### src/rtl/parallel_in_sr_pkg.sv
// Shared definitions for the parallel-in, serial-out byte shift register:
// FSM state type, byte width and the counter-width helper.
package parallel_in_sr_pkg;

    localparam int BYTE_W = 8;

    typedef enum logic {
        IDLE  = 1'b0,
        SHIFT = 1'b1
    } state_t;

    // Ceiling log2; callers pass DEPTH+1 so a count of DEPTH always fits.
    function automatic int clog2(input int value);
        int result;
        int v;
        result = 0;
        v      = value - 1;
        while (v > 0) begin
            result = result + 1;
            v      = v >> 1;
        end
        return result;
    endfunction

endpackage

### src/rtl/parallel_in_sr_load_sr_unit.sv
// One byte slot of the shift chain: loads either its parallel byte or its
// upstream neighbour when enabled, cleared asynchronously by reset.
module load_sr_unit
    import parallel_in_sr_pkg::*;
(
    input  logic              clock,
    input  logic              reset,
    input  logic              i_en,
    input  logic              i_load,
    input  logic [BYTE_W-1:0] i_par,
    input  logic [BYTE_W-1:0] i_shift_in,
    output logic [BYTE_W-1:0] o_q
);

    logic [BYTE_W-1:0] r_q;

    // NOTE: the slots are reset (not left as uninitialised storage) because
    // shift_out must read 8'h00 while reset is held; sequential state uses
    // non-blocking assignments so every slot samples its neighbour's old value.
    always_ff @(posedge clock or negedge reset) begin
        if (!reset) begin
            r_q <= '0;
        end else if (i_en) begin
            r_q <= i_load ? i_par : i_shift_in;
        end
    end

    assign o_q = r_q;

endmodule

### src/rtl/parallel_in_sr.sv
// Parallel-in, serial-out byte shift register with valid/ready on both sides;
// slot DEPTH-1 is emitted first so a matching SIPO reproduces the word.
module parallel_in_sr
    import parallel_in_sr_pkg::*;
#(
    parameter int DEPTH = 4
) (
    input  logic                    clock,
    input  logic                    reset,
    input  logic [BYTE_W*DEPTH-1:0] p_in,
    input  logic                    load_valid,
    output logic                    load_ready,
    output logic [BYTE_W-1:0]       shift_out,
    output logic                    shift_valid,
    input  logic                    shift_ready,
    output logic                    busy
);

    localparam int                CNT_W    = clog2(DEPTH + 1);
    localparam logic [CNT_W-1:0] CNT_FULL = CNT_W'(DEPTH);
    localparam logic [CNT_W-1:0] CNT_ONE  = CNT_W'(1);

    state_t            r_state;
    state_t            w_state_nxt;
    logic [CNT_W-1:0]  r_count;
    logic [CNT_W-1:0]  w_count_nxt;
    logic [BYTE_W-1:0] w_slot [DEPTH];
    logic              w_last;
    logic              w_load;
    logic              w_xfer;
    logic              w_en;

    assign w_last      = (r_count == CNT_ONE);
    assign shift_valid = (r_state == SHIFT);
    assign busy        = (r_state == SHIFT);
    // A word can be accepted while the last byte of the previous one leaves.
    assign load_ready  = (r_state == IDLE) || (w_last && shift_ready);
    assign w_load      = load_valid && load_ready;
    assign w_xfer      = shift_valid && shift_ready;
    assign w_en        = w_load || w_xfer;
    assign shift_out   = w_slot[DEPTH-1];

    for (genvar g = 0; g < DEPTH; g++) begin : g_slot
        logic [BYTE_W-1:0] w_shift_in;
        if (g == 0) begin : g_tail
            assign w_shift_in = '0;
        end else begin : g_body
            assign w_shift_in = w_slot[g-1];
        end

        load_sr_unit u_unit (
            .clock      (clock),
            .reset      (reset),
            .i_en       (w_en),
            .i_load     (w_load),
            .i_par      (p_in[g*BYTE_W +: BYTE_W]),
            .i_shift_in (w_shift_in),
            .o_q        (w_slot[g])
        );
    end

    always_ff @(posedge clock or negedge reset) begin
        if (!reset) begin
            r_state <= IDLE;
            r_count <= '0;
        end else begin
            r_state <= w_state_nxt;
            r_count <= w_count_nxt;
        end
    end

    // NOTE: both next-state values get a hold default first, so no path through
    // this block leaves them unassigned and no latch is inferred.
    always_comb begin
        w_state_nxt = r_state;
        w_count_nxt = r_count;
        case (r_state)
            IDLE: begin
                if (w_load) begin
                    w_state_nxt = SHIFT;
                    w_count_nxt = CNT_FULL;
                end
            end
            SHIFT: begin
                if (w_xfer) begin
                    if (!w_last) begin
                        w_count_nxt = r_count - CNT_ONE;
                    end else if (w_load) begin
                        w_count_nxt = CNT_FULL;
                    end else begin
                        w_state_nxt = IDLE;
                        w_count_nxt = '0;
                    end
                end
            end
            default: begin
                w_state_nxt = IDLE;
                w_count_nxt = '0;
            end
        endcase
    end

endmodule

### config.mk
export PLATFORM = ihp-sg13g2
export DESIGN_NAME = parallel_in_sr
export DESIGN_NICKNAME = d
export VERILOG_FILES = /design/src/rtl/parallel_in_sr_pkg.sv /design/src/rtl/parallel_in_sr_load_sr_unit.sv /design/src/rtl/parallel_in_sr.sv
export SDC_FILE = /design/constraint.sdc
export NUM_CORES = 1
export LEC_CHECK = 0
export ABC_CLOCK_PERIOD_IN_PS = 1100
export BUFFER_PORTS_ARGS = -buffer_cell sg13g2_buf_2
export CAP_MARGIN = 20
export CORE_MARGIN = 22
export CORE_UTILIZATION = 25
export DETAILED_ROUTE_END_ITERATION = 6
export PLACE_DENSITY = 0.44
export RECOVER_POWER = 50
export SLEW_MARGIN = 20
export SYNTH_ARGS = -nofsm -noshare
export SYNTH_HDL_FRONTEND = slang
export SYNTH_SLANG_ARGS = --single-unit
export TNS_END_PERCENT = 100
### constraint.sdc
create_clock -name clock -period 1.1 [get_ports clock]
set_input_delay 0.165 -clock clock [delete_from_list [all_inputs] [get_ports clock]]
set_output_delay 0.165 -clock clock [all_outputs]
set_load 0.02 [all_outputs]
==> results of run 1 <==
## kinds of logic after synthesis
| kind of cell | after synthesis | synth area share (%) |
|---|---|---|
| AND/OR/NAND/NOR | 21 | 6.28 |
| flip-flops | 36 | 60.4 |
| buffers and inverters | 44 | 11.4 |
| AO/OA/AOI/OAI | 64 | 21.9 |
## worst min-delay path: stages
cell     delay [ns]
buf_2          0.06
inv_1          0.03
o21ai_1        0.05
## worst max-delay path by stage
stage / endpoint / cells past startpoint
after floorplan: g_slot[3].u_unit.o_q[3]$_DFFE_PN0P_ / 6
after global placement: g_slot[1].u_unit.o_q[3]$_DFFE_PN0P_ / 6
after detailed placement: g_slot[0].u_unit.o_q[4]$_DFFE_PN0P_ / 6
after CTS: load_ready / 4
after global routing: g_slot[1].u_unit.o_q[6]$_DFFE_PN0P_ / 5
final: load_ready / 4
## synthesized netlist by cell type, drive strengths merged
cell type,number
nand2,11
a22oi,25
a21o,2
a21oi,1
nor3,1
and2,1
nand2b,3
buf,10
nand3b,1
dfrbpq,36
inv,34
nor2,1
o21ai,36
nor2b,3
## power groups by stage
stage	sequential [uW]	clock, uW	combinational (uW)
after floorplan	2640	0	414
after global placement	2600	0	770
after detailed placement	2600	0	772
after CTS	2570	653	773
after global routing	2610	700	833
final	2570	630	750
## cells in the final DEF (no fill, tap or decap), types with 2 or more instances in the layout
cell and count:
buf_2 46, inv_1 38, o21ai_1 36, dfrbpq_1 36, a22oi_1 25, buf_1 24, nand2_1 10, buf_4 9
nand2b_1 3, nor2b_2 2
## routing by layer
metal,global-route usage (%),up-vias
Metal3,6.93,6
Metal5,0,-
Metal2,8.72,593
Metal4,0,0
Metal1,-,724
## state kept, by name, indices dropped and copies added (netlist names)
name / count
busy: 1
r_count: 3
g_slot.u_unit.o_q: 32
## layout make-up
cell class / instances / share of cell area [%]
sequential: 36 / 50.2
multi-input combinational: 85 / 23.4
timing repair buffer: 70 / 16.8
inverter: 34 / 5.26
clock buffer: 9 / 3.72
clock inverter: 4 / 0.619
## stage by stage
step	util, %	total power [uW]	std cells
2_1_floorplan	-	3050	165
3_3_place_gp	29.6	3370	225
3_5_place_dp	29.6	3370	225
4_1_cts	30.9	4000	238
5_1_grt	30.8	4140	238
6_report	30.8	3950	238
==> results.py, run 1 <==
metrics = {
    "run_status": {
        "status": "completed",
    },
    "clock_tree": {
        "clk_pin_slew_ns": 0.04,
        "h-tree-depth": 3,
        "root_buffer": "buf_4",
        "cts_buffer_depth": 2,
        "cts_buffers": 9,
        "cts_hold_buffers": 0,
        "cts_tree": "done",
        "post-cts-setup-buffers": 0,
        "clkSinkCount": 36,
        "ctsResizeCount": 0,
        "insertion_delay_ns": 0.23,
    },
    "worst_hold_path": {
        "whs_path_depth": 3,
        "worstHoldEndpoint": "g_slot[2].u_unit.o_q[5]$_DFFE_PN0P_",
        "min_from": "p_in[21]",
        "hp-class": "in -> reg",
    },
    "synthesis": {
        "synth_area_mm2": 0.00292,
        "syn_nets": 201,
        "yosys.area.top_type_share_pct": 60.4,
        "synth.area.top_cells": "dfrbpq_1 60%, o21ai_1 11%, a22oi_1 9.3%, inv_1 6.3%, nand2_1 2.5%",
        "synth_seq_cells": 36,
        "ys_types": 20,
        "synth_cells": 165,
        "ys_seq_area_share_pct": 60.4,
        "postSynthAreaPerCell_um2": 17.7,
        "synth_top_cell_by_area": "dfrbpq_1",
        "ys_warn_count": 1,
    },
    "floorplan": {
        "die_w_um": 152,
        "initial_core_util_pct": 25.6,
        "num_rows": 28,
        "die_h_um": 152,
        "coreArea_mm2": 0.0114,
        "die_area_mm2": 0.0231,
        "io_pins": 47,
        "tap_cells": 0,
    },
    "timing": {
        "setup_viol": 0,
        "tightest_slew_ns": 0.248,
        "max_freq_ghz": 0.988,
        "hold_viol": 0,
        "final_max_slew_viol_count": 0,
        "skew_ns": 0.00418,
        "relSlewSlack_pct": 90.1,
        "fin_setup_tns_ns": 0,
        "drv_fanout": 0,
        "finalCriticalPeriod_ns": 1.01,
        "rsz0062_at_grt": "no",
        "layout_setup_ws_ns": 0.0879,
        "fin_hold_ws_ns": 0.104,
        "min_period_over_period_pct": 92.0,
    },
    "global_routing": {
        "antenna_found_initial": 0,
        "grt_max_degree": 9,
        "track_usage_pct": 3.87,
        "overflow": 0,
        "grt_pass1_wl_um": 9530,
        "grt_pass1_vias": 1496,
    },
    "placement": {
        "place.gp.congestion": 0.512,
        "hpwl_um": 4930,
        "portBuffers": 46,
        "dp_slack_ns": 0.0605,
        "dpl_cell_area_mm2": 0.00338,
    },
    "pwr": {
        "power_frac_clock_pct": 16.0,
        "power_leakage_uw": 0.500,
        "p_int_uw": 3040,
        "p_per_area_mw_per_mm2": 1120,
        "switching_share_pct": 23.1,
        "p_seq_share_pct": 65.0,
        "ir_drop_mv": 6.98,
        "p_comb_share_pct": 19.0,
        "power.switching_uw": 911,
    },
    "setup_path": {
        "max_stage_delay_ns": 0.21,
        "cp_data_arrival_time_ns": 0.85,
        "cp_num_buf_inv": 3,
        "slowest_stage": "dfrbpq_1",
        "cpLargestDelayFamily": "buffers and inverters",
        "crit_start": "busy$_DFF_PN0_",
        "required_ns": 0.94,
        "crit_path_start_kind": "register",
        "rr_startpoint": "r_count[0]$_DFFE_PN0P_",
        "crit_fanout": 6,
        "r2r_setup_slack_ns": 0.12,
        "r2r.worst_path.cells": 5,
        "crit_type": "reg -> out",
        "cp_common_cell": "buf_2",
        "end_kind": "output port",
        "r2r_end": "g_slot[0].u_unit.o_q[6]$_DFFE_PN0P_",
        "path_cells": "buf_2 > inv_1 > a21o_2 > buf_2",
    },
    "routing": {
        "drt_iter0_markers": 40,
        "wl_metal2_um": 3160,
        "vias": 1323,
        "wl_um": 6340,
        "drt_pre_antenna_iters": 4,
        "ant_nets": 0,
        "top_layer": "Metal4",
        "wire_per_inst_um": 26.7,
        "drc": 0,
        "dr_wl_metal3_um": 3170,
        "metal4RoutedLength_um": 10,
        "post_drt_via_cell_ratio": 5.56,
    },
    "finish": {
        "seq_area_mm2": 0.00176,
        "diodes": 0,
        "drive_gt1_share_pct": 25.2,
        "multiInputGateArea_um2": 824,
        "fin_nets": 272,
        "area_growth_pct": 20.4,
        "fillers": 810,
        "design_area_mm2": 0.00352,
    },
    "job": {
        "maxCapViolations": 0,
    },
}
Note: power is estimated with default switching activity, not from simulation.
==> inputs of run 2 (changes only) <==
- REMOVE_ABC_BUFFERS: not set -> 1
==> run 2 against run 1 <==
- die area unchanged
- global-route usage fell by 0.28 points
- sequential power about the same
- clock skew down 0.00056 ns
- flip-flop and latch count is the same
- register-to-register slack is essentially flat
- critical path type is now reg -> reg
- critical endpoint is now g_slot[1].u_unit.o_q[1]$_DFFE_PN0P_
- largest cell class unchanged
- largest power group unchanged
==> results.py, run 2 (synthesis gave the netlist of run 1 again) <==
metrics = {
    "global_routing": {
        "use_metal2_pct": 8.66,
        "track_usage_pct": 3.58,
        "metal4_usage_pct": 0,
        "top_usage_layer": "Metal2",
        "overflow": 0,
        "metal3_usage_pct": 5.99,
        "antenna_found_initial": 0,
        "grt_pass1_vias": 1384,
        "grt_max_degree": 9,
        "grt_pass1_wl_um": 8800,
    },
    "finish": {
        "diodes": 0,
        "design_area_mm2": 0.00354,
        "fillers": 792,
        "layout_commonest_cell": "buf_2",
        "final_cell_mix": "44 x buf_2, 38 x inv_1, 36 x o21ai_1",
        "multiInputGateArea_um2": 829,
        "largest_register_ffs": 32,
        "fin_nets": 272,
        "drive_gt1_share_pct": 26.1,
        "area_growth_pct": 21.1,
        "seq_area_mm2": 0.00177,
    },
    "pwr": {
        "power_frac_clock_pct": 15.7,
        "p_seq_share_pct": 65.2,
        "p_per_area_mw_per_mm2": 1110,
        "p_comb_share_pct": 19.1,
        "switching_share_pct": 22.7,
        "p_int_uw": 3040,
        "power.switching_uw": 894,
        "power_leakage_uw": 0.504,
        "ir_drop_mv": 10.5,
    },
    "setup_path": {
        "r2r_setup_slack_ns": 0.11,
        "end_kind": "register",
        "cp_data_arrival_time_ns": 1.10,
        "r2r.worst_path.cells": 7,
        "r2r_end": "g_slot[1].u_unit.o_q[1]$_DFFE_PN0P_",
        "crit_path_start_kind": "register",
        "crit_type": "reg -> reg",
        "required_ns": 1.21,
        "crit_fanout": 8,
        "rr_startpoint": "busy$_DFF_PN0_",
    },
    "clock_tree": {
        "root_buffer": "buf_4",
        "h-tree-depth": 3,
        "cts_hold_buffers": 0,
        "clk_pin_slew_ns": 0.04,
        "cts_tree": "done",
        "cts_buffers": 9,
        "clkSinkCount": 36,
        "cts_buffer_depth": 2,
        "post-cts-setup-buffers": 0,
        "insertion_delay_ns": 0.23,
    },
    "routing": {
        "drt_pre_antenna_iters": 4,
        "wl_metal2_um": 3110,
        "drc": 0,
        "wl_um": 5780,
        "vias": 1232,
        "drt_iter0_markers": 40,
        "dr_wl_metal3_um": 2610,
        "post_drt_via_cell_ratio": 5.18,
        "metal4RoutedLength_um": 57,
        "wire_per_inst_um": 24.3,
        "ant_nets": 0,
    },
    "timing": {
        "layout_setup_ws_ns": 0.108,
        "relSlewSlack_pct": 91.0,
        "fin_setup_tns_ns": 0,
        "skew_ns": 0.00362,
        "setup_viol": 0,
        "rsz0062_at_grt": "no",
        "min_period_over_period_pct": 90.2,
        "max_freq_ghz": 1.01,
        "finalCriticalPeriod_ns": 0.992,
        "hold_viol": 0,
        "drv_fanout": 0,
        "final_max_slew_viol_count": 0,
        "tightest_slew_ns": 0.225,
    },
    "run_status": {
        "status": "completed",
    },
    "worst_hold_path": {
        "whs_path_depth": 3,
        "hp-class": "in -> reg",
        "min_from": "p_in[7]",
        "worstHoldEndpoint": "g_slot[0].u_unit.o_q[7]$_DFFE_PN0P_",
    },
    "floorplan": {
        "tap_cells": 0,
        "die_h_um": 152,
        "initial_core_util_pct": 25.6,
        "num_rows": 28,
        "die_area_mm2": 0.0231,
        "io_pins": 47,
        "coreArea_mm2": 0.0114,
        "die_w_um": 152,
    },
    "placement": {
        "portBuffers": 46,
        "dpl_cell_area_mm2": 0.00338,
        "dp_slack_ns": -0.0749,
        "place.gp.congestion": 0.506,
        "hpwl_um": 4600,
    },
    "job": {
        "maxCapViolations": 0,
    },
}
## run 2: stage by stage
step           utilization [%]  hold slack [ns]  power [uW]  cells
6_report                  30.9            0.105        3940    238
2_1_floorplan                -            0.262        2990    155
3_3_place_gp              29.5            0.272        3360    224
3_5_place_dp              29.6            0.277        3370    225
4_1_cts                   31.0            0.100        3980    238
5_1_grt                   30.9           0.0852        4140    238
## run 2: how the worst max path moves through the flow
stage,start,endpoint,slack [ns]
finish,busy$_DFF_PN0_,g_slot[1].u_unit.o_q[1]$_DFFE_PN0P_,0.11
global placement,busy$_DFF_PN0_,g_slot[3].u_unit.o_q[0]$_DFFE_PN0P_,0.03
detailed placement,busy$_DFF_PN0_,g_slot[1].u_unit.o_q[1]$_DFFE_PN0P_,-0.07
floorplan,busy$_DFF_PN0_,g_slot[1].u_unit.o_q[0]$_DFFE_PN0P_,-0.06
global route,r_count[1]$_DFFE_PN0P_,g_slot[2].u_unit.o_q[6]$_DFFE_PN0P_,0.04
CTS,busy$_DFF_PN0_,g_slot[1].u_unit.o_q[1]$_DFFE_PN0P_,0.05
## run 2: final cells by class
type	count	area share, %
clock inverters	4	0.616
repair buffers	70	17.1
multi-input cells	85	23.4
clock buffers	9	3.69
flip-flops and latches	36	49.9
inverters	34	5.23
## run 2: timing repair
action | 4_1_cts | 5_1_grt
resized for setup | 3 | 1
endpoints found under the hold margin | 0 | 0
pin swaps | 0 | 0
endpoints found under the setup margin | 7 | 4
## run 2: power groups by stage
stage	logic (uW)	clock network (uW)	registers [uW]
floorplan	345	0	2640
global placement	769	0	2590
detailed placement	778	0	2590
CTS	786	632	2570
global route	851	691	2600
finish	754	618	2570
## run 2: critical path: stages (launching register included)
cell and delay [ns]:
dfrbpq_2 0.22, nand2_2 0.09, and2_2 0.14, buf_8 0.09, buf_2 0.10, buf_1 0.08
a22oi_1 0.09, o21ai_1 0.05
## run 2: routing by layer
metal | part of all wire [%] | up-vias
Metal1 | - | 727
Metal2 | 54 | 497
Metal3 | 45 | 8
Metal4 | 0.99 | 0
Metal5 | 0 | -
